The PDK used here is IHP SG13G2 with a modified .lib file: the timing, capacitance and power values were changed, while the .lef, .gds and wire RC files are unchanged. All results below are for the modified .lib, and differ from what the original PDK gives.

[src/rtl/auto_gain_ctrl_param.sv]
// -----------------------------------------------------------------------------
// auto_gain_ctrl_param
//
// Automatic gain controller for the ADC front end. Tracks the peak of unsigned
// ADC samples over a window of WIN_LEN valid samples and steps the PGA gain code
// down (peak above HI_TH) or up (peak below LO_TH). After every gain change,
// SETTLE_LEN valid samples are discarded while the analog path settles.
// `stable` rises once the peak has stayed in band for STABLE_WIN windows in a row.
//
// Optional feature macro: AGC_FAST_ATTACK_EN
//   When defined, a valid sample >= CLIP_TH during MEASURE immediately drops the
//   gain by one step (if not already 0) and restarts with a settle period.
//   When undefined, clipping is only seen through the window peak.
//
// Ports:
//   clk        in   system clock
//   rst_n      in   asynchronous active-low reset
//   adc_valid  in   one-cycle sample strobe
//   adc_data   in   unsigned ADC sample, DATA_W bits
//   gain_ctrl  out  current gain code (0 = lowest gain), reset to maximum
//   gain_upd   out  one-cycle pulse coincident with a new gain_ctrl value
//   stable     out  peak in band for STABLE_WIN consecutive windows
//   at_limit   out  last decision wanted to step beyond 0 or the maximum code
//   peak_out   out  peak of the last completed window
// -----------------------------------------------------------------------------
module auto_gain_ctrl_param #(
    parameter int DATA_W     = 12,
    parameter int GAIN_W     = 2,
    parameter int WIN_LEN    = 1024,
    parameter int SETTLE_LEN = 16,
    parameter int HI_TH      = 3276,
    parameter int LO_TH      = 1228,
    parameter int CLIP_TH    = 4000,
    parameter int STABLE_WIN = 3
) (
    input  logic              clk,
    input  logic              rst_n,
    input  logic              adc_valid,
    input  logic [DATA_W-1:0] adc_data,
    output logic [GAIN_W-1:0] gain_ctrl,
    output logic              gain_upd,
    output logic              stable,
    output logic              at_limit,
    output logic [DATA_W-1:0] peak_out
);

    localparam int CNT_MAX = (WIN_LEN > SETTLE_LEN) ? WIN_LEN : SETTLE_LEN;
    localparam int CNT_W   = $clog2(CNT_MAX);
    localparam int STB_W   = $clog2(STABLE_WIN + 1);

    localparam logic [CNT_W-1:0]  SETTLE_LAST = CNT_W'(SETTLE_LEN - 1);
    localparam logic [CNT_W-1:0]  WIN_LAST    = CNT_W'(WIN_LEN - 1);
    localparam logic [DATA_W-1:0] HI_V        = DATA_W'(HI_TH);
    localparam logic [DATA_W-1:0] LO_V        = DATA_W'(LO_TH);
    localparam logic [DATA_W-1:0] CLIP_V      = DATA_W'(CLIP_TH);
    localparam logic [GAIN_W-1:0] GAIN_MAX    = '1;
    localparam logic [STB_W-1:0]  STB_MAX     = STB_W'(STABLE_WIN);

`ifdef AGC_FAST_ATTACK_EN
    localparam bit FA_EN = 1'b1;
`else
    localparam bit FA_EN = 1'b0;
`endif

    typedef enum logic [1:0] {
        S_SETTLE  = 2'd0,
        S_MEASURE = 2'd1,
        S_DECIDE  = 2'd2
    } state_t;

    state_t            r_state;
    state_t            w_state_nxt;
    logic [CNT_W-1:0]  r_cnt;
    logic [DATA_W-1:0] r_peak;
    logic [DATA_W-1:0] r_peak_out;
    logic [GAIN_W-1:0] r_gain;
    logic              r_upd;
    logic              r_lim;
    logic [STB_W-1:0]  r_stab;

    logic w_clip;
    logic w_settle_end;
    logic w_win_end;
    logic w_clip_dec;
    logic w_clip_lim;
    logic w_dec_down;
    logic w_dec_up;
    logic w_dec_lim;
    logic w_dec_band;

    function automatic logic [DATA_W-1:0] peak_max(input logic [DATA_W-1:0] a,
                                                   input logic [DATA_W-1:0] b);
        return (a > b) ? a : b;
    endfunction

    function automatic logic [STB_W-1:0] stab_sat_inc(input logic [STB_W-1:0] c);
        return (c == STB_MAX) ? c : c + STB_W'(1);
    endfunction

    // Constant-folds to 0 when the fast-attack path is not built.
    assign w_clip = FA_EN && (adc_data >= CLIP_V);

    always_ff @(posedge clk or negedge rst_n) begin
        if (!rst_n) begin
            r_state <= S_SETTLE;
        end else begin
            r_state <= w_state_nxt;
        end
    end

    always_comb begin
        w_state_nxt  = r_state;
        w_settle_end = 1'b0;
        w_win_end    = 1'b0;
        w_clip_dec   = 1'b0;
        w_clip_lim   = 1'b0;
        w_dec_down   = 1'b0;
        w_dec_up     = 1'b0;
        w_dec_lim    = 1'b0;
        w_dec_band   = 1'b0;
        case (r_state)
            S_SETTLE: begin
                if (adc_valid && (r_cnt == SETTLE_LAST)) begin
                    w_settle_end = 1'b1;
                    w_state_nxt  = S_MEASURE;
                end
            end
            S_MEASURE: begin
                if (adc_valid) begin
                    // A clip that can still step down wins over window end.
                    if (w_clip && (r_gain != '0)) begin
                        w_clip_dec  = 1'b1;
                        w_state_nxt = S_SETTLE;
                    end else begin
                        w_clip_lim = w_clip;
                        if (r_cnt == WIN_LAST) begin
                            w_win_end   = 1'b1;
                            w_state_nxt = S_DECIDE;
                        end
                    end
                end
            end
            S_DECIDE: begin
                if (r_peak > HI_V) begin
                    if (r_gain != '0) w_dec_down = 1'b1;
                    else              w_dec_lim  = 1'b1;
                end else if (r_peak < LO_V) begin
                    if (r_gain != GAIN_MAX) w_dec_up  = 1'b1;
                    else                    w_dec_lim = 1'b1;
                end else begin
                    w_dec_band = 1'b1;
                end
                w_state_nxt = (w_dec_down || w_dec_up) ? S_SETTLE : S_MEASURE;
            end
            default: w_state_nxt = S_SETTLE;
        endcase
    end

    always_ff @(posedge clk or negedge rst_n) begin
        if (!rst_n) begin
            r_cnt      <= '0;
            r_peak     <= '0;
            r_peak_out <= '0;
            r_gain     <= GAIN_MAX;
            r_upd      <= 1'b0;
            r_lim      <= 1'b0;
            r_stab     <= '0;
        end else begin
            r_upd <= 1'b0;
            case (r_state)
                S_SETTLE: begin
                    if (adc_valid) begin
                        if (w_settle_end) begin
                            r_cnt  <= '0;
                            r_peak <= '0;
                        end else begin
                            r_cnt <= r_cnt + CNT_W'(1);
                        end
                    end
                end
                S_MEASURE: begin
                    if (w_clip_dec) begin
                        r_gain <= r_gain - GAIN_W'(1);
                        r_upd  <= 1'b1;
                        r_stab <= '0;
                        r_cnt  <= '0;
                        r_peak <= '0;
                    end else if (adc_valid) begin
                        r_peak <= peak_max(r_peak, adc_data);
                        r_cnt  <= w_win_end ? '0 : r_cnt + CNT_W'(1);
                        if (w_clip_lim) r_lim <= 1'b1;
                    end
                end
                S_DECIDE: begin
                    // Clearing here also covers the direct return to MEASURE.
                    r_peak_out <= r_peak;
                    r_peak     <= '0;
                    r_cnt      <= '0;
                    if (w_dec_down || w_dec_up) begin
                        r_gain <= w_dec_down ? r_gain - GAIN_W'(1) : r_gain + GAIN_W'(1);
                        r_upd  <= 1'b1;
                        r_lim  <= 1'b0;
                        r_stab <= '0;
                    end else if (w_dec_lim) begin
                        r_lim  <= 1'b1;
                        r_stab <= '0;
                    end else if (w_dec_band) begin
                        r_lim  <= 1'b0;
                        r_stab <= stab_sat_inc(r_stab);
                    end
                end
                default: ;
            endcase
        end
    end

    assign gain_ctrl = r_gain;
    assign gain_upd  = r_upd;
    assign stable    = (r_stab == STB_MAX);
    assign at_limit  = r_lim;
    assign peak_out  = r_peak_out;

endmodule
[config.mk]
export PLATFORM = ihp-sg13g2
export DESIGN_NAME = auto_gain_ctrl_param
export DESIGN_NICKNAME = d
export VERILOG_FILES = /design/src/rtl/auto_gain_ctrl_param.sv
export SDC_FILE = /design/constraint.sdc
export NUM_CORES = 1
export LEC_CHECK = 0
export ABC_AREA = 1
export BUFFER_PORTS_ARGS = -buffer_cell sg13g2_buf_2
export CORE_MARGIN = 24
export CORE_UTILIZATION = 35
export DETAILED_ROUTE_END_ITERATION = 6
export LIB_FILES = /design/modified/sg13g2_stdcell_typ_1p20V_25C.lib
export PLACE_DENSITY = 0.53
export REMOVE_ABC_BUFFERS = 1
export SLEW_MARGIN = 20
export SYNTH_ARGS = -nofsm -noshare
export SYNTH_HDL_FRONTEND = slang
export SYNTH_SLANG_ARGS = --single-unit
[constraint.sdc]
create_clock -name clk -period 2 [get_ports clk]
set_input_delay 0.1 -clock clk [delete_from_list [all_inputs] [get_ports clk]]
set_output_delay 0.1 -clock clk [all_outputs]
set_load 0.02 [all_outputs]
[ihp-sg13g2_excerpts/config.mk]
# From ihp-sg13g2/config.mk (excerpt)
# A value set with ?= is a default, which the design's own settings replace.
export DONT_USE_CELLS += \
sg13g2_lgcp_1 \
sg13g2_sighold \
sg13g2_slgcp_1 \
sg13g2_dfrbp_2
export IO_PLACER_V ?= Metal2
export IO_PLACER_H ?= Metal3
export CORE_MARGIN ?= 17.5
export PLACE_DENSITY ?= 0.65
export MIN_ROUTING_LAYER    ?= Metal2
export MAX_ROUTING_LAYER    ?= Metal5
[ihp-sg13g2_excerpts/tech.lef]
# From ihp-sg13g2/lef/sg13g2_tech.lef (excerpt)
LAYER Metal2
  TYPE ROUTING ;
  DIRECTION VERTICAL ;
  PITCH 0.48 ;
  WIDTH 0.20 ;
END Metal2
LAYER Metal3
  TYPE ROUTING ;
  DIRECTION HORIZONTAL ;
  PITCH 0.42 ;
  WIDTH 0.20 ;
END Metal3
LAYER Metal4
  TYPE ROUTING ;
  DIRECTION VERTICAL ;
  PITCH 0.48 ;
  WIDTH 0.20 ;
END Metal4
LAYER Metal5
  TYPE ROUTING ;
  DIRECTION HORIZONTAL ;
  PITCH 0.42 ;
  WIDTH 0.20 ;
END Metal5
# From ihp-sg13g2/lef/sg13g2_stdcell.lef (excerpt)
SITE CoreSite
  CLASS CORE ;
  SIZE 0.48 BY 3.78 ;
END CoreSite
[ihp-sg13g2_excerpts/setRC.tcl]
# From ihp-sg13g2/setRC.tcl (excerpt)
# kohm/um and pF/um, for estimates until the routed wires are extracted.
set_layer_rc -layer Metal2 -resistance 2.53519E-03 -capacitance 1.69121E-04
set_layer_rc -layer Metal3 -resistance 1.54329E-03 -capacitance 1.82832E-04
set_layer_rc -layer Metal4 -resistance 6.31424E-04 -capacitance 1.66454E-04
set_layer_rc -layer Metal5 -resistance 6.84051E-04 -capacitance 8.57431E-05
set_wire_rc -signal -resistance 2.07259E-03 -capacitance 1.73072E-04
set_wire_rc -clock -resistance 2.48603E-03 -capacitance 1.44812E-04
[ihp-sg13g2_excerpts/modified/cells.lib]
/* modified .lib (not the original values) */
/* Excerpt of the modified library that the flow read. It holds, for a selection of cell families,
   the type with the most total area after synthesis of the first run. Some cells of the worst setup
   path after synthesis of the first run are included. Delay tables are given for some arcs of that
   path, cut to the rows and columns near its slews and loads. The other tables are samples, cut to
   their first index points. Everything else is left out. */
/* /design/modified/sg13g2_stdcell_typ_1p20V_25C.lib (modified) */
library (sg13g2_stdcell_typ_1p20V_25C) {
  delay_model : table_lookup;
  capacitive_load_unit (1,pf);
  leakage_power_unit : "1pW";
  time_unit : "1ns";
  voltage_unit : "1V";
  nom_voltage : 1.2;
  power_lut_template (POWER_7x7ds1) {
    variable_1 : input_transition_time;
    variable_2 : total_output_net_capacitance;
  }
  lu_table_template (TIMING_DELAY_7x7ds1) {
    variable_1 : input_net_transition;
    variable_2 : total_output_net_capacitance;
  }
  power_lut_template (passive_POWER_7x1ds1) {
    variable_1 : input_transition_time;
  }
  cell (sg13g2_a21oi_1) {
    area : 9.072;
    cell_leakage_power : 51.5147;
    pin (Y) {
      direction : "output";
      function : "!((A1*A2)+B1)";
      timing () {
        related_pin : "A1";
        timing_sense : negative_unate;
        timing_type : combinational;
        cell_rise (TIMING_DELAY_7x7ds1) {
          index_1 ("0.0186, 0.0966");
          index_2 ("0.001, 0.0234, 0.039");
          values ( \
            "0.0778709, 0.296647, 0.446102", \
            "0.120595, 0.350529, 0.500688" \
          );
        }
      }
    }
    pin (A1) {
      direction : "input";
      capacitance : 0.00346601;
    }
    pin (A2) {
      direction : "input";
      capacitance : 0.00350691;
    }
    pin (B1) {
      direction : "input";
      capacitance : 0.00331003;
    }
  }
  cell (sg13g2_and3_1) {
    area : 12.7008;
    cell_leakage_power : 87.9972;
    pin (X) {
      direction : "output";
      function : "(A*B*C)";
      timing () {
        related_pin : "A";
        timing_sense : positive_unate;
        timing_type : combinational;
        cell_rise (TIMING_DELAY_7x7ds1) {
          index_1 ("0.0186, 0.0966");
          index_2 ("0.001, 0.0234");
          values ( \
            "0.172609, 0.317775", \
            "0.233664, 0.379811" \
          );
        }
      }
    }
    pin (A) {
      direction : "input";
      capacitance : 0.00235822;
    }
    pin (B) {
      direction : "input";
      capacitance : 0.0023384;
    }
    pin (C) {
      direction : "input";
      capacitance : 0.00234591;
    }
  }
  cell (sg13g2_buf_1) {
    area : 7.2576;
    cell_leakage_power : 94.8726;
    pin (X) {
      direction : "output";
      function : "A";
    }
    pin (A) {
      direction : "input";
      capacitance : 0.00269343;
    }
  }
  cell (sg13g2_buf_8) {
    area : 23.5872;
    pin (X) {
      direction : "output";
      function : "A";
      timing () {
        related_pin : "A";
        timing_sense : positive_unate;
        timing_type : combinational;
        cell_fall (TIMING_DELAY_7x7ds1) {
          index_1 ("0.0186, 0.0966");
          index_2 ("0.001, 0.1872, 0.312");
          values ( \
            "0.0718665, 0.146586, 0.187304", \
            "0.114226, 0.190324, 0.231111" \
          );
        }
      }
    }
    pin (A) {
      direction : "input";
      capacitance : 0.0101933;
    }
  }
  cell (sg13g2_dfrbpq_1) {
    area : 48.9888;
    cell_leakage_power : 347.151;
    pin (Q) {
      direction : "output";
      function : "IQ";
      timing () {
        related_pin : "CLK";
        timing_sense : non_unate;
        timing_type : rising_edge;
        cell_rise (TIMING_DELAY_7x7ds1) {
          index_1 ("0.0186, 0.0966");
          index_2 ("0.0234, 0.039");
          values ( \
            "0.358921, 0.429093", \
            "0.420717, 0.491077" \
          );
        }
      }
    }
    pin (CLK) {
      direction : "input";
      capacitance : 0.0026312;
      internal_power () {
        rise_power (passive_POWER_7x1ds1) {
          index_1 ("0.0186, 0.0966");
          values ( \
            "0.0117096, 0.0113001" \
          );
        }
      }
    }
    pin (D) {
      direction : "input";
      capacitance : 0.00134864;
    }
    pin (RESET_B) {
      direction : "input";
      capacitance : 0.00483233;
    }
    ff (IQ,IQN) {
      clear : "RESET_B'";
      clocked_on : "CLK";
      next_state : "D";
    }
  }
  cell (sg13g2_inv_1) {
    area : 5.4432;
    cell_leakage_power : 51.0326;
    pin (Y) {
      direction : "output";
      function : "!(A)";
    }
    pin (A) {
      direction : "input";
      capacitance : 0.00286745;
    }
  }
  cell (sg13g2_inv_4) {
    area : 10.8864;
    pin (Y) {
      direction : "output";
      function : "!(A)";
      timing () {
        related_pin : "A";
        timing_sense : negative_unate;
        timing_type : combinational;
        cell_fall (TIMING_DELAY_7x7ds1) {
          index_1 ("0.174, 0.3294");
          index_2 ("0.001, 0.0936, 0.156");
          values ( \
            "0.0762737, 0.289608, 0.375061", \
            "0.0952227, 0.386689, 0.496745" \
          );
        }
      }
    }
    pin (A) {
      direction : "input";
      capacitance : 0.0112211;
    }
  }
  cell (sg13g2_mux2_1) {
    area : 18.144;
    cell_leakage_power : 150.267;
    pin (X) {
      direction : "output";
      function : "(!S*A0)+(S*A1)";
      timing () {
        related_pin : "A0";
        timing_sense : positive_unate;
        timing_type : combinational;
        cell_rise (TIMING_DELAY_7x7ds1) {
          index_1 ("0.0186, 0.0966");
          index_2 ("0.001, 0.0234");
          values ( \
            "0.0909821, 0.172309", \
            "0.13188, 0.213591" \
          );
        }
      }
    }
    pin (A0) {
      direction : "input";
      capacitance : 0.00305861;
    }
    pin (A1) {
      direction : "input";
      capacitance : 0.00317307;
    }
    pin (S) {
      direction : "input";
      capacitance : 0.00555534;
    }
  }
  cell (sg13g2_nand2_1) {
    area : 7.2576;
    cell_leakage_power : 43.8726;
    pin (Y) {
      direction : "output";
      function : "!(A*B)";
      timing () {
        related_pin : "B";
        timing_sense : negative_unate;
        timing_type : combinational;
        cell_fall (TIMING_DELAY_7x7ds1) {
          index_1 ("0.0186, 0.0966");
          index_2 ("0.001, 0.0234");
          values ( \
            "0.0424237, 0.155092", \
            "0.0722302, 0.199723" \
          );
        }
      }
      internal_power () {
        related_pin : "B";
        rise_power (POWER_7x7ds1) {
          index_1 ("0.0186, 0.0966");
          index_2 ("0.001, 0.0234, 0.039");
          values ( \
            "0.00163043, 0.00175375, 0.00173312", \
            "0.00150292, 0.00163996, 0.00164431" \
          );
        }
      }
    }
    pin (A) {
      direction : "input";
      capacitance : 0.00294365;
    }
    pin (B) {
      direction : "input";
      capacitance : 0.00303768;
    }
  }
  cell (sg13g2_nand2_2) {
    area : 10.8864;
    pin (Y) {
      direction : "output";
      function : "!(A*B)";
      timing () {
        related_pin : "A";
        timing_sense : negative_unate;
        timing_type : combinational;
        cell_rise (TIMING_DELAY_7x7ds1) {
          index_1 ("0.0186, 0.0966, 0.174");
          index_2 ("0.001, 0.0468");
          values ( \
            "0.0247382, 0.104899", \
            "0.047156, 0.156516", \
            "0.0579878, 0.197185" \
          );
        }
      }
    }
    pin (A) {
      direction : "input";
      capacitance : 0.00570345;
    }
    pin (B) {
      direction : "input";
      capacitance : 0.00582739;
    }
  }
  cell (sg13g2_nand3_1) {
    area : 9.072;
    pin (Y) {
      direction : "output";
      function : "!(A*B*C)";
      timing () {
        related_pin : "A";
        timing_sense : negative_unate;
        timing_type : combinational;
        cell_fall (TIMING_DELAY_7x7ds1) {
          index_1 ("0.0186, 0.0966");
          index_2 ("0.001, 0.0234, 0.039");
          values ( \
            "0.0531548, 0.218094, 0.3307", \
            "0.0839989, 0.262668, 0.375916" \
          );
        }
      }
    }
    pin (A) {
      direction : "input";
      capacitance : 0.00293737;
    }
    pin (B) {
      direction : "input";
      capacitance : 0.00306968;
    }
    pin (C) {
      direction : "input";
      capacitance : 0.00303875;
    }
  }
  cell (sg13g2_nor2_1) {
    area : 7.2576;
    cell_leakage_power : 63.8511;
    pin (Y) {
      direction : "output";
      function : "!(A+B)";
      timing () {
        related_pin : "B";
        timing_sense : negative_unate;
        timing_type : combinational;
        cell_fall (TIMING_DELAY_7x7ds1) {
          index_1 ("0.0966, 0.174, 0.3294");
          index_2 ("0.001, 0.0234");
          values ( \
            "0.0535637, 0.148528", \
            "0.0676341, 0.191155", \
            "0.0853978, 0.254893" \
          );
        }
      }
      internal_power () {
        related_pin : "B";
        rise_power (POWER_7x7ds1) {
          index_1 ("0.0186, 0.0966");
          index_2 ("0.001, 0.0234, 0.039");
          values ( \
            "0.00234026, 0.00277798, 0.00278061", \
            "0.00225287, 0.00251261, 0.00254983" \
          );
        }
      }
    }
    pin (A) {
      direction : "input";
      capacitance : 0.00243254;
    }
    pin (B) {
      direction : "input";
      capacitance : 0.00233525;
    }
  }
  cell (sg13g2_o21ai_1) {
    area : 9.072;
    cell_leakage_power : 107.644;
    pin (Y) {
      direction : "output";
      function : "!((A1+A2)*B1)";
      timing () {
        related_pin : "A1";
        timing_sense : negative_unate;
        timing_type : combinational;
        cell_rise (TIMING_DELAY_7x7ds1) {
          index_1 ("0.0186, 0.0966");
          index_2 ("0.001, 0.0234");
          values ( \
            "0.104941, 0.351094", \
            "0.149697, 0.40197" \
          );
        }
      }
    }
    pin (A1) {
      direction : "input";
      capacitance : 0.00350641;
    }
    pin (A2) {
      direction : "input";
      capacitance : 0.00347422;
    }
    pin (B1) {
      direction : "input";
      capacitance : 0.00333802;
    }
  }
  cell (sg13g2_xnor2_1) {
    area : 14.5152;
    cell_leakage_power : 107.122;
    pin (Y) {
      direction : "output";
      function : "!(A^B)";
      timing () {
        related_pin : "A";
        timing_sense : non_unate;
        timing_type : combinational;
        cell_rise (TIMING_DELAY_7x7ds1) {
          index_1 ("0.0186, 0.0966");
          index_2 ("0.001, 0.0234, 0.039");
          values ( \
            "0.0652753, 0.223698, 0.331616", \
            "0.0983254, 0.2623, 0.370655" \
          );
        }
      }
    }
    pin (A) {
      direction : "input";
      capacitance : 0.00455365;
    }
    pin (B) {
      direction : "input";
      capacitance : 0.00412153;
    }
  }
}
Results with the modified .lib:
# ---- Word-level counts from Yosys, hierarchy flattened
# Cells that the tools add are included.
dict set report word_totals {
  reg_bits 42
  in_bits 15
}
dict set report classes {
  addsub 4
  magnitude_cmp 3
  n_eq_ne 13
  mux 47
  n_reduce_logical 13
}
# cell n
set op_table {}
lappend op_table {{12-bit two-way mux} 4}
lappend op_table {{10-bit two-way mux} 4}
lappend op_table {{12-bit one-hot mux with 3 select lines} 1}
lappend op_table {{10-bit one-hot mux with 3 select lines} 1}
lappend op_table {{1-bit two-way mux} 28}
lappend op_table {{2-bit two-way mux} 8}
lappend op_table {{2-bit inequality test, second input constant} 7}
lappend op_table {{12-bit greater-than comparator} 1}
lappend op_table {{12-bit greater-than comparator, second input constant} 1}
lappend op_table {{12-bit by 11-bit < comparator with 1-bit output, second input constant} 1}
lappend op_table {{10-bit by 1-bit adder with 10-bit output, second input constant} 1}
lappend op_table {{10-bit == test, second input constant} 1}
lappend op_table {{10-bit by 4-bit == test with 1-bit output, second input constant} 1}
lappend op_table {{3-bit AND reduction} 3}
lappend op_table {{2-bit one-hot mux with 3 select lines} 1}
lappend op_table {{3-bit nonzero test} 2}
lappend op_table {{5-bit AND reduction} 1}
lappend op_table {{2-bit by 1-bit adder with 2-bit output, second input constant} 2}
lappend op_table {{2-bit == test, second input constant} 2}
lappend op_table {{2-bit AND reduction} 2}
lappend op_table {{3-bit by 1-bit inequality test with 1-bit output, second input constant} 1}
lappend op_table {{2-bit by 1-bit == test with 1-bit output, second input constant} 1}
lappend op_table {{2-bit logical NOT} 1}
lappend op_table {{1-bit logical OR} 2}
lappend op_table {{other kinds (3)} 3}

# ---- Logic depth before layout (Yosys ltp)
# Gate-level depths: netlist of the first run.
dict set report logic_depth {
  word_depth 9
  ltp_mapped 13
}

# ---- Worst setup path after synthesis of the first run
# Ideal clock, no wire load.
dict set report synth_timing {
  path_kind {reg2reg}
  start {register r_peak[9]}
  end {register r_peak[9]}
  arrival_ns 1.387
  required_time_ns 1.804
  setup_slack_ns 0.416
  path_stages_with_launch 13
  n_path_buf 1
  synth_period_minus_slack_ns 1.584
  cell_sequence {dfrbpq_1 inv_4 nand2_1 nand2_1 nor2_2 nand3_1 nor3_1 nor2_1 nand2_2 nand2_2 buf_8 nand2_2 nand2_2}
}
dict set report synth_between {
  elab_chain_len 3
}
# element line_no
set synth_rtl {}
lappend synth_rtl {{start: declaration} 74} ;# logic [DATA_W-1:0] r_peak;
lappend synth_rtl {{start signal: assignment} 189} ;# r_peak <= peak_max(r_peak, adc_data);
lappend synth_rtl {{12-bit greater-than comparator} 93} ;# return (a > b) ? a : b;
lappend synth_rtl {{2-bit inequality test (no source line)} -}
lappend synth_rtl {{5-bit AND reduction (no source line)} -}
# No other way between the ends.
# A chain may end at the register's enable or synchronous reset.

# ---- Worst setup path after layout of the first run
dict set report layout_timing {
  start {register r_peak[7]}
  end {register r_stab[0]}
}
dict set report layout_between {
  elab_chain_len 8
  elab_cells_between_ends 21
}
# element line_no
set layout_rtl {}
lappend layout_rtl {{12-bit by 11-bit < comparator with 1-bit output} 147} ;# end else if (r_peak < LO_V) begin
lappend layout_rtl {{1-bit two-way mux} 147}
lappend layout_rtl {{1-bit two-way mux} 144} ;# if (r_peak > HI_V) begin
lappend layout_rtl {{1-bit two-way mux (2 in a row)} 121} ;# case (r_state)
lappend layout_rtl {{1-bit logical OR} 199} ;# if (w_dec_down || w_dec_up) begin
lappend layout_rtl {{3-bit by 1-bit inequality test with 1-bit output (no source line) or 3-bit nonzero test (tied branches)} -}
lappend layout_rtl {{3-bit AND reduction (no source line)} -}
lappend layout_rtl {{end signal: assignment} 209} ;# r_stab <= stab_sat_inc(r_stab);
lappend layout_rtl {{end: declaration} 79} ;# logic [STB_W-1:0] r_stab;
# Parallel ways exist; a longest one is shown, timed or not. The select of a mux whose other input is x is not followed.

# ---- The excerpt's cells in the synthesized netlist of the first run
# cell_type n area_um2
set synth_cell_usage {}
lappend synth_cell_usage {dfrbpq_1 42 2057.5}
lappend synth_cell_usage {nor2_1 66 479.0}
lappend synth_cell_usage {nand2_1 53 384.7}
lappend synth_cell_usage {nand2_2 24 261.3}
lappend synth_cell_usage {nand3_1 28 254.0}
lappend synth_cell_usage {inv_1 26 141.5}
lappend synth_cell_usage {a21oi_1 13 117.9}
lappend synth_cell_usage {xnor2_1 4 58.1}
lappend synth_cell_usage {buf_1 4 29.0}
lappend synth_cell_usage {buf_8 1 23.6}
lappend synth_cell_usage {inv_4 2 21.8}
lappend synth_cell_usage {mux2_1 1 18.1}
lappend synth_cell_usage {and3_1 1 12.7}
lappend synth_cell_usage {o21ai_1 1 9.1}
lappend synth_cell_usage {{other types (13)} 60 589.7}
lappend synth_cell_usage {{all cells} 326 4458.0}

# ---- Slew, load and delay along the worst setup path after synthesis of the first run
# Ideal clock, no wire load.
dict set report synth_launch {
  path_kind {reg2reg}
  launch_clk_at_ns 0.0000
}
# cell_type pins edges input_slew_ns fanout output_load_pF arc_delay_ns t_out_ns
set synth_path_arcs {}
lappend synth_path_arcs {dfrbpq_1 {CLK -> Q} {rise -> rise} 0.0000 4 0.0253 0.3525 0.3525}
lappend synth_path_arcs {inv_4 {A -> Y} {rise -> fall} 0.1791 3 0.0087 0.0948 0.4473}
lappend synth_path_arcs {nand2_1 {A -> Y} {fall -> rise} 0.0700 1 0.0032 0.0534 0.5007}
lappend synth_path_arcs {nand2_1 {B -> Y} {rise -> fall} 0.0409 2 0.0071 0.0829 0.5836}
lappend synth_path_arcs {nor2_2 {A -> Y} {fall -> rise} 0.0736 2 0.0060 0.0890 0.6725}
lappend synth_path_arcs {nand3_1 {A -> Y} {rise -> fall} 0.0614 3 0.0089 0.1309 0.8034}
lappend synth_path_arcs {nor3_1 {C -> Y} {fall -> rise} 0.1234 1 0.0024 0.1224 0.9259}
lappend synth_path_arcs {nor2_1 {B -> Y} {rise -> fall} 0.1072 1 0.0056 0.0757 1.0016}
lappend synth_path_arcs {nand2_2 {B -> Y} {fall -> rise} 0.0533 4 0.0163 0.0728 1.0744}
lappend synth_path_arcs {nand2_2 {A -> Y} {rise -> fall} 0.0631 3 0.0158 0.0920 1.1664}
lappend synth_path_arcs {buf_8 {A -> X} {fall -> fall} 0.0897 10 0.0561 0.1330 1.2994}
lappend synth_path_arcs {nand2_2 {A -> Y} {fall -> rise} 0.0437 1 0.0058 0.0413 1.3408}
lappend synth_path_arcs {nand2_2 {A -> Y} {rise -> fall} 0.0555 1 0.0014 0.0466 1.3874}
dict set report synth_path_end {
  arrival_ns 1.3874
  required_time_ns 1.8037
  setup_slack_ns 0.4163
}

Results with the modified .lib:
==> impl_results.md, run 1 <==
* Max-fanout violation count at 0
* Worst slew pin tran at 253.1 ps
* Ant diodes at 0
* N_taps at 0
* Sw Ratio at 27.82%
* Vias in the first global route at 2275
* Synth warnings at 1
* WL Metal2 at 4140 µm
* Worst Hold Class: in2async
* Final setup viols at 0
* H-tree depth at 3
* Sequential Power Share at 60.2%
* Leakage at 234.6 nW
* Critical path's top delay family: simple AND/OR/NAND/NOR gates
* Wire per inst at 20.71 µm
* Setup Crit Path Kind: reg2reg
* Worst path cell trace: buf_1, nand2_1, nand2_1, nand2_1, nor2_2, buf_1, nand4_1, nand2_1, inv_2, nand2_1, nand2_1, nand2_1
* Slew HR at 89.91%
* Pins Over Slew Limit at 0
* First-pass GRT wire length at 13300 µm
* CTS sink count at 42
* GR Util All Layers at 4.485%
* Final #Nets at 406
* CP startpoint kind: flop
* DP HPWL at 6596 µm
* Crit path required time at 2080 ps
* Clock Skew at 7.710 ps
* Share of total power in the clock network at 13.3%
* FF-to-FF setup slack at 160 ps
* Clk Latency, worst-skew pair at 270 ps
* Gpl congestion at 0.4857
* Max Clock Freq at 544.5 MHz
* Dpl ws at 125.4 ps
* Psw at 745.5 µW
* Register area share after synthesis at 46.15%
* FP Rows at 29
* P&R area growth vs syn at 14.61%
* Worst vdd ir at 6.400 mV
* Max-cap viol count at 0
* Cell Area, Synth at 4458 µm²
* Power Density at 524.5 nW/µm²
* # fillers at 826
* Hold Vio Cnt, Final at 0
* TritonCTS clock tree: built
* Longest Clk Path Bufs at 2
* Max stage delay on crit path at 350 ps
* Slowest CP cell: dfrbpq_1
* Tcrit/Tclk final at 91.82%
* Congestion Overflow GR at 0
* Die area at 25880 µm²
* Outcome: completed
* Final ANT Viol Nets at 0
* Initial Utilization at 36.05%
* Synthesized instance count at 326
* Root Driver: buf_4
* Kind of end point of the critical path: flop
* Arrival time of the worst setup path at 1920 ps
* Port bufs at 31
* Vias per cell at 5.395
* Pwr Total at 2.680 mW
* Wire length on Metal4 at 199 µm
* Final wirelength at 8180 µm
* Metal3 WL at 3839 µm
* Antenna violations before repair at 0
* Core Region at 12370 µm²
* Largest net degree at the start of global routing at 9
* Share of layout cells above drive strength 1 at 26.33%
* Pint at 1.934 mW
* DRT iter0 DRCs at 88
* Via count at 2131
* Syn_area_per_cell at 13.67 µm²
* Critical Path Most Common Cell: nand2_1
* DRC Markers at 0
* Synth cell types at 27
* Reg clk slew, reported paths at 60 ps
* DIE WIDTH at 160.9 µm
* Chip height at 160.9 µm
* Post-layout minimum cycle time at 1836 ps
* Comb pwr share at 26.5%
* PnR worst setup slack at 163.6 ps
* Iteration count of the initial detailed-routing pass at 4
* Top-level port count at 32
* Num CTS Buffers at 9
* CP bufs+invs at 3
* Yosys reg bits at 42
* CP Max Fanout at 4
==> registers in the layout (all words and copies together), names as in the netlist <==
register,cells
at_limit,1
gain_ctrl,2
gain_upd,1
peak_out,12
r_cnt,10
r_peak,12
r_stab,2
r_state,2
==> stage by stage <==
stage	hold slack, ps	util, %	std cells	instance area (µm²)	setup TNS [ps]
after floorplan	257.2	-	319	4376	0
after global placement	428.0	39.47	376	4881	0
after detailed placement	426.9	39.47	376	4881	0
after CTS	124.8	40.88	391	5055	0
after global routing	115.8	41.32	395	5109	-7.425
final	131.1	41.32	395	5109	0
==> power by group through the flow <==
| stage | Clock, mW | Sequential, mW | Combinational (mW) |
|---|---|---|---|
| 2_1_floorplan | 0 | 1.60 | 0.476 |
| 3_3_place_gp | 0 | 1.62 | 0.693 |
| 3_5_place_dp | 0 | 1.62 | 0.700 |
| 4_1_cts | 0.372 | 1.60 | 0.705 |
| 5_1_grt | 0.403 | 1.64 | 0.819 |
| 6_report | 0.356 | 1.61 | 0.711 |
==> routing by layer <==
layer / GRT usage [%] / share of wire [%] / up-vias
Metal1: - / - / 1185
Metal2: 10.29 / 51 / 920
Metal3: 7.883 / 47 / 26
Metal4: 0 / 2.4 / 0
Metal5: 0 / 0 / -
==> cells in the mapped netlist (all sizes together) <==
cell type	n	area, µm²
nand3	28	254.0
nand2b	1	9.072
nand3b	1	12.70
nand4	2	21.77
xnor2	4	58.06
dfrbpq	42	2058
nand2	77	645.9
nor3	18	163.3
and3	1	12.70
o21ai	1	9.072
mux2	1	18.14
a21o	1	12.70
xor2	1	14.52
buf	7	81.65
inv	40	250.4
a21oi	14	132.5
nor4	1	21.77
nor2	76	587.9
nor2b	10	94.35
==> kinds of logic after synthesis <==
family                 after synthesis  synth area share (%)
AO/OA/AOI/OAI                       16                 3.460
XOR/XNOR                             5                 1.628
buffers and inverters               47                 7.448
flip-flops                          42                 46.15
multiplexers                         1                0.4070
AND/OR/NAND/NOR                    215                 40.90
==> repair_timing <==
| action | 4_1_cts | 5_1_grt |
|---|---|---|
| endpoints found under the hold margin | 0 | 0 |
| setup buffers | 0 | 4 |
| hold buffers | 0 | 0 |
| gates resized for setup | 0 | 10 |
| setup endpoints to repair | 0 | 12 |
==> layout make-up <==
class                           count  area (µm²)  area share [%]
Sequential cell                    42        2068           40.48
Timing Repair Buffer               61       535.2           10.48
Inverter                           40       252.2           4.936
Clock buffer                       15       174.2           3.409
Multi-Input combinational cell    237        2079           40.70
==> layout by cell type, fill, tap and decap left out, types with 11 or more instances in the layout <==
cell,count
inv_1,25
dfrbpq_1,36
nand2_1,53
a21oi_1,13
nor2_2,11
buf_2,33
nand3_1,28
nor3_1,17
nor2_1,65
nand2_2,24
buf_1,32
inv_2,13
==> worst paths after layout <==
kind	endpoint	cells after the start	start
worst max-delay path	r_stab[0]	12	r_peak[7]
worst min-delay path	r_peak[11]	1	rst_n
worst max register to register	r_stab[0]	12	r_peak[7]
worst min register to register	r_peak[1]	2	r_peak[1]
max in group asynchronous	peak_out[1]	3	rst_n
min in group clk	r_peak[2]	4	adc_data[2]
Note: power is estimated with default switching activity, not from simulation.
==> inputs of run 2 (changes only) <==
- CORE_ASPECT_RATIO: default -> 0.9
- SKIP_LAST_GASP: default -> 1
Results with the modified .lib:
==> run 2 against run 1 <==
  * Clock skew shrank 2.1 ps
  * Register-to-register slack about the same
  * Worst setup slack better by 3.4 ps
  * Sequential cell count did not move
  * Critical path type unchanged
  * Largest power group unchanged
==> impl_results.md, run 2 (synthesized netlist as in run 1, its figures left out) <==
* Power Density at 524.0 nW/µm²
* Iteration count of the initial detailed-routing pass at 4
* DRC Markers at 0
* DRT iter0 DRCs at 114
* Share of layout cells above drive strength 1 at 26.15%
* # fillers at 781
* Leakage at 230.0 nW
* Longest Clk Path Bufs at 2
* Worst Hold Class: in2async
* Slew HR at 89.56%
* Vias in the first global route at 2213
* First-pass GRT wire length at 13310 µm
* CP startpoint kind: flop
* Reg clk slew, reported paths at 60 ps
* Ant diodes at 0
* Final setup viols at 0
* Non-filler cells, final at 390
* Post-layout minimum cycle time at 1833 ps
* Via count at 2110
* Arrival time of the worst setup path at 1920 ps
* FP Rows at 27
* Max Clock Freq at 545.5 MHz
* Tcrit/Tclk final at 91.65%
* Final wirelength at 8146 µm
* Die area at 25890 µm²
* Placed cell area at 4852 µm²
* H-tree depth at 3
* N_taps at 0
* Cells after DPL at 374
* Crit path required time at 2090 ps
* Pwr Total at 2.646 mW
* Hold-fix buffers, CTS at 0
* Worst vdd ir at 3.931 mV
* Vias per cell at 5.410
* CTS sink count at 42
* Leading cell type in the layout, fill and taps excluded: nor2_1
* Top-level port count at 32
* Outcome: completed
* Pins Over Slew Limit at 0
* Max-fanout violation count at 0
* Chip height at 155.1 µm
* CP Max Fanout at 7
* Setup Crit Path Kind: reg2reg
* Kind of end point of the critical path: flop
* GR Util All Layers at 4.535%
* Design area at 5049 µm²
* Antenna violations before repair at 0
* DP HPWL at 6480 µm
* Initial Utilization at 36.84%
* Hold Vio Cnt, Final at 0
* Final #Nets at 401
* Largest net degree at the start of global routing at 9
* TritonCTS clock tree: built
* Congestion Overflow GR at 0
* Worst slew pin tran at 261.7 ps
* Core Region at 12100 µm²
* Gpl congestion at 0.4754
* Wire per inst at 20.89 µm
* DIE WIDTH at 167.0 µm
* Commonest cells after routing, fill and taps aside: 65 x nor2_1, 53 x nand2_1, 37 x dfrbpq_1
* Port bufs at 31
* Core Util, Final at 41.73%
* Clock Skew at 5.584 ps
* Max-cap viol count at 0
* Num CTS Buffers at 9
* P&R area growth vs syn at 13.27%
* Reg2reg path depth at 10
* Final ANT Viol Nets at 0
* Root Driver: buf_4
* Clk Latency, worst-skew pair at 280 ps
==> run 2: cell types whose count changed in the layout (fill, tap and decap cells not counted) <==
cell / before / now
dfrbpq_1: 36 / 37
nor3_2: 1 / 0
buf_1: 32 / 27
buf_2: 33 / 34
dfrbpq_2: 6 / 5
buf_8: 2 / 1
nor3_1: 17 / 18
==> run 2: metrics by stage <==
stage	TNS, ps	hold slack [ps]	setup slack (ps)
final	0	150.7	166.9
after detailed placement	0	446.8	143.9
after global placement	0	435.8	142.0
after floorplan	0	257.2	164.4
after global routing	-12.94	124.2	-12.94
after CTS	0	138.0	99.47
==> run 2: final cells by class <==
type / count / area (µm²) / area share [%]
Clock buffer: 15 / 174.2 / 3.450
Inverter: 40 / 252.2 / 4.995
Multi-Input combinational cell: 237 / 2072 / 41.03
Sequential cell: 42 / 2067 / 40.93
Timing Repair Buffer: 56 / 484.4 / 9.594
==> run 2: per-layer routing <==
metal / GRT usage [%] / vias up / routed length (µm)
Metal1: - / 1178 / -
Metal3: 8.145 / 18 / 3830
Metal4: 0 / 2 / 77
Metal5: 0 / - / 6
Metal2: 10.20 / 912 / 4230
==> run 2: final timing paths <==
path | endpoint | start | slack (ps)
worst max register to register | r_peak[7] | r_peak[3] | 170
max in group asynchronous | r_peak[1] | rst_n | 1260
min in group clk | r_peak[0] | adc_data[0] | 160
worst max-delay path | r_peak[7] | r_peak[3] | 170
worst min-delay path | r_cnt[6] | rst_n | 150
worst min register to register | r_cnt[3] | r_cnt[3] | 480
==> run 2: repair_timing <==
action                     4_1_cts  5_1_grt
gates resized for setup          0        8
setup endpoints to repair        0       13
setup buffers                    0        1
==> run 2: worst max-delay path, stage by stage (launching register included) <==
cell	delay, ps
dfrbpq_1	350
inv_1	130
nor2_1	80
nor3_1	240
nand2_1	120
nor3_1	130
nor2_1	80
nand2_2	70
buf_1	190
nand3_1	170
nand2_2	70
==> run 2: where the power goes <==
group / internal (mW) / switching, mW / total [mW]
registers: 1.49 / 0.124 / 1.62
logic: 0.266 / 0.406 / 0.673
clock network: 0.155 / 0.202 / 0.357
total: 1.91 / 0.732 / 2.65
==> inputs of run 3 (changes only) <==
- SKIP_LAST_GASP: 1 -> default
- clock period: 2 -> 2.3 ns (I/O delays scaled with it)
Results with the modified .lib:
==> run 3 against run 2 <==
  * Global-route usage about the same
  * Final area decreased by 1.8%
  * Sequential share of layout area increased by 0.58 points
==> impl_results.md, run 3 (synthesized netlist as in run 1, its figures left out) <==
* Outcome: completed
* Max-cap viol count at 0
* Max Clock Freq at 485.1 MHz
* Top-level port count at 32
* Hold Vio Cnt, Final at 0
* Port bufs at 31
* PnR worst setup slack at 238.4 ps
* Crit path required time at 2390 ps
* Leading cell type in the layout, fill and taps excluded: nor2_1
* First-pass GRT wire length at 13160 µm
* Clock Skew at 12.54 ps
* Post-layout minimum cycle time at 2062 ps
* Antenna violations before repair at 0
* Clk Latency, worst-skew pair at 290 ps
* Ant diodes at 0
* Psw at 636.7 µW
* Share of total power in the clock network at 13.9%
* H-tree depth at 3
* RSZ-0062 raised after global routing: no
* GR Util All Layers at 4.516%
* Worst slew pin tran at 277.7 ps
* Root Driver: buf_4
* Leakage at 230.1 nW
* Share of layout cells above drive strength 1 at 24.08%
* Via count at 2061
* TritonCTS clock tree: built
* DP HPWL at 6481 µm
* CTS resizes at 0
* CP startpoint kind: flop
* Pint at 1.635 mW
* GR Util Metal3 at 7.958%
* Final wirelength at 8189 µm
* Setup Buffers After CTS at 0
* Slew HR at 88.92%
* P&R area growth vs syn at 11.19%
* # fillers at 800
* Congestion Overflow GR at 0
* DRT iter0 DRCs at 102
* Sequential Power Share at 61.9%
* Commonest cells after routing, fill and taps aside: 66 x nor2_1, 53 x nand2_1, 42 x dfrbpq_1
* Gpl congestion at 0.4757
* Max-fanout violation count at 0
* Worst vdd ir at 4.731 mV
* Longest Clk Path Bufs at 2
* Core Util, Final at 40.97%
* Core Region at 12100 µm²
* Metal2 Resource Use GR at 10.36%
* Sw Ratio at 28.02%
* Final #Nets at 393
* Post-route setup TNS at 0 ps
* Final ANT Viol Nets at 0
* Comb pwr share at 24.2%
* Num CTS Buffers at 9
* Die area at 25890 µm²
* Metal4 GRT Util at 0%
* Dpl ws at 289.4 ps
* Largest net degree at the start of global routing at 9
* Vias in the first global route at 2218
* Pwr Total at 2.272 mW
* Tcrit/Tclk final at 89.63%
* Design area at 4957 µm²
* Iteration count of the initial detailed-routing pass at 5
* Cells after DPL at 367
* FP Rows at 27
* Initial Utilization at 36.84%
* Worst Hold Class: in2async
* Placed cell area at 4783 µm²
* Arrival time of the worst setup path at 2150 ps
* WHS at 141.8 ps
* Setup Crit Path Kind: reg2reg
* DRC Markers at 0
* Vias per cell at 5.395
* Wire per inst at 21.44 µm
* Pins Over Slew Limit at 0
* CP Max Fanout at 8
* Hold-fix buffers, CTS at 0
* N_taps at 0
* Reg clk slew, reported paths at 60 ps
* CTS sink count at 42
* DIE WIDTH at 167.0 µm
* GRT Max-Usage Layer: Metal2
* Power Density at 458.4 nW/µm²
* Non-filler cells, final at 382
* Kind of end point of the critical path: flop
* Final setup viols at 0
* Chip height at 155.1 µm
run 3: power groups by stage:
stage | registers (mW) | clock network, mW | logic, mW
after floorplan | 1.39 | 0 | 0.414
after global placement | 1.43 | 0 | 0.547
after detailed placement | 1.43 | 0 | 0.555
after CTS | 1.41 | 0.324 | 0.558
after global routing | 1.43 | 0.354 | 0.637
final | 1.41 | 0.316 | 0.549
run 3: per-layer routing:
metal,share of wire [%],wire length (µm),vias up
Metal1,-,-,1160
Metal2,53,4343,888
Metal3,46,3778,13
Metal4,0.82,67,0
Metal5,0,0,-
run 3: final cells by class:
type | count | area [µm²] | area share [%]
Multi-Input combinational cell | 237 | 2068 | 41.73
Sequential cell | 42 | 2058 | 41.51
Timing Repair Buffer | 48 | 406.4 | 8.199
Inverter | 40 | 250.4 | 5.051
Clock buffer | 15 | 174.2 | 3.514
run 3: worst max-delay path, stage by stage, from the launching register on:
cell	delay, ps
dfrbpq_1	460
inv_2	140
nand2_2	70
nand2_2	80
nor2_2	100
nand3_1	170
nor2_2	90
nand2_1	70
nand2_1	70
nand2_2	150
nand2_2	120
buf_2	220
nand2_2	90
nand2_2	40
run 3: final timing paths:
| check | start | endpoint | slack, ps | depth (start not counted) |
|---|---|---|---|---|
| worst max-delay path | r_peak[11] | r_peak[6] | 240 | 13 |
| worst min-delay path | rst_n | r_cnt[6] | 140 | 1 |
| worst max register to register | r_peak[11] | r_peak[6] | 240 | 13 |
| worst min register to register | r_cnt[3] | r_cnt[3] | 480 | 2 |
| max in group asynchronous | rst_n | peak_out[6] | 1510 | 3 |
| min in group clk | adc_data[0] | r_peak[0] | 180 | 4 |
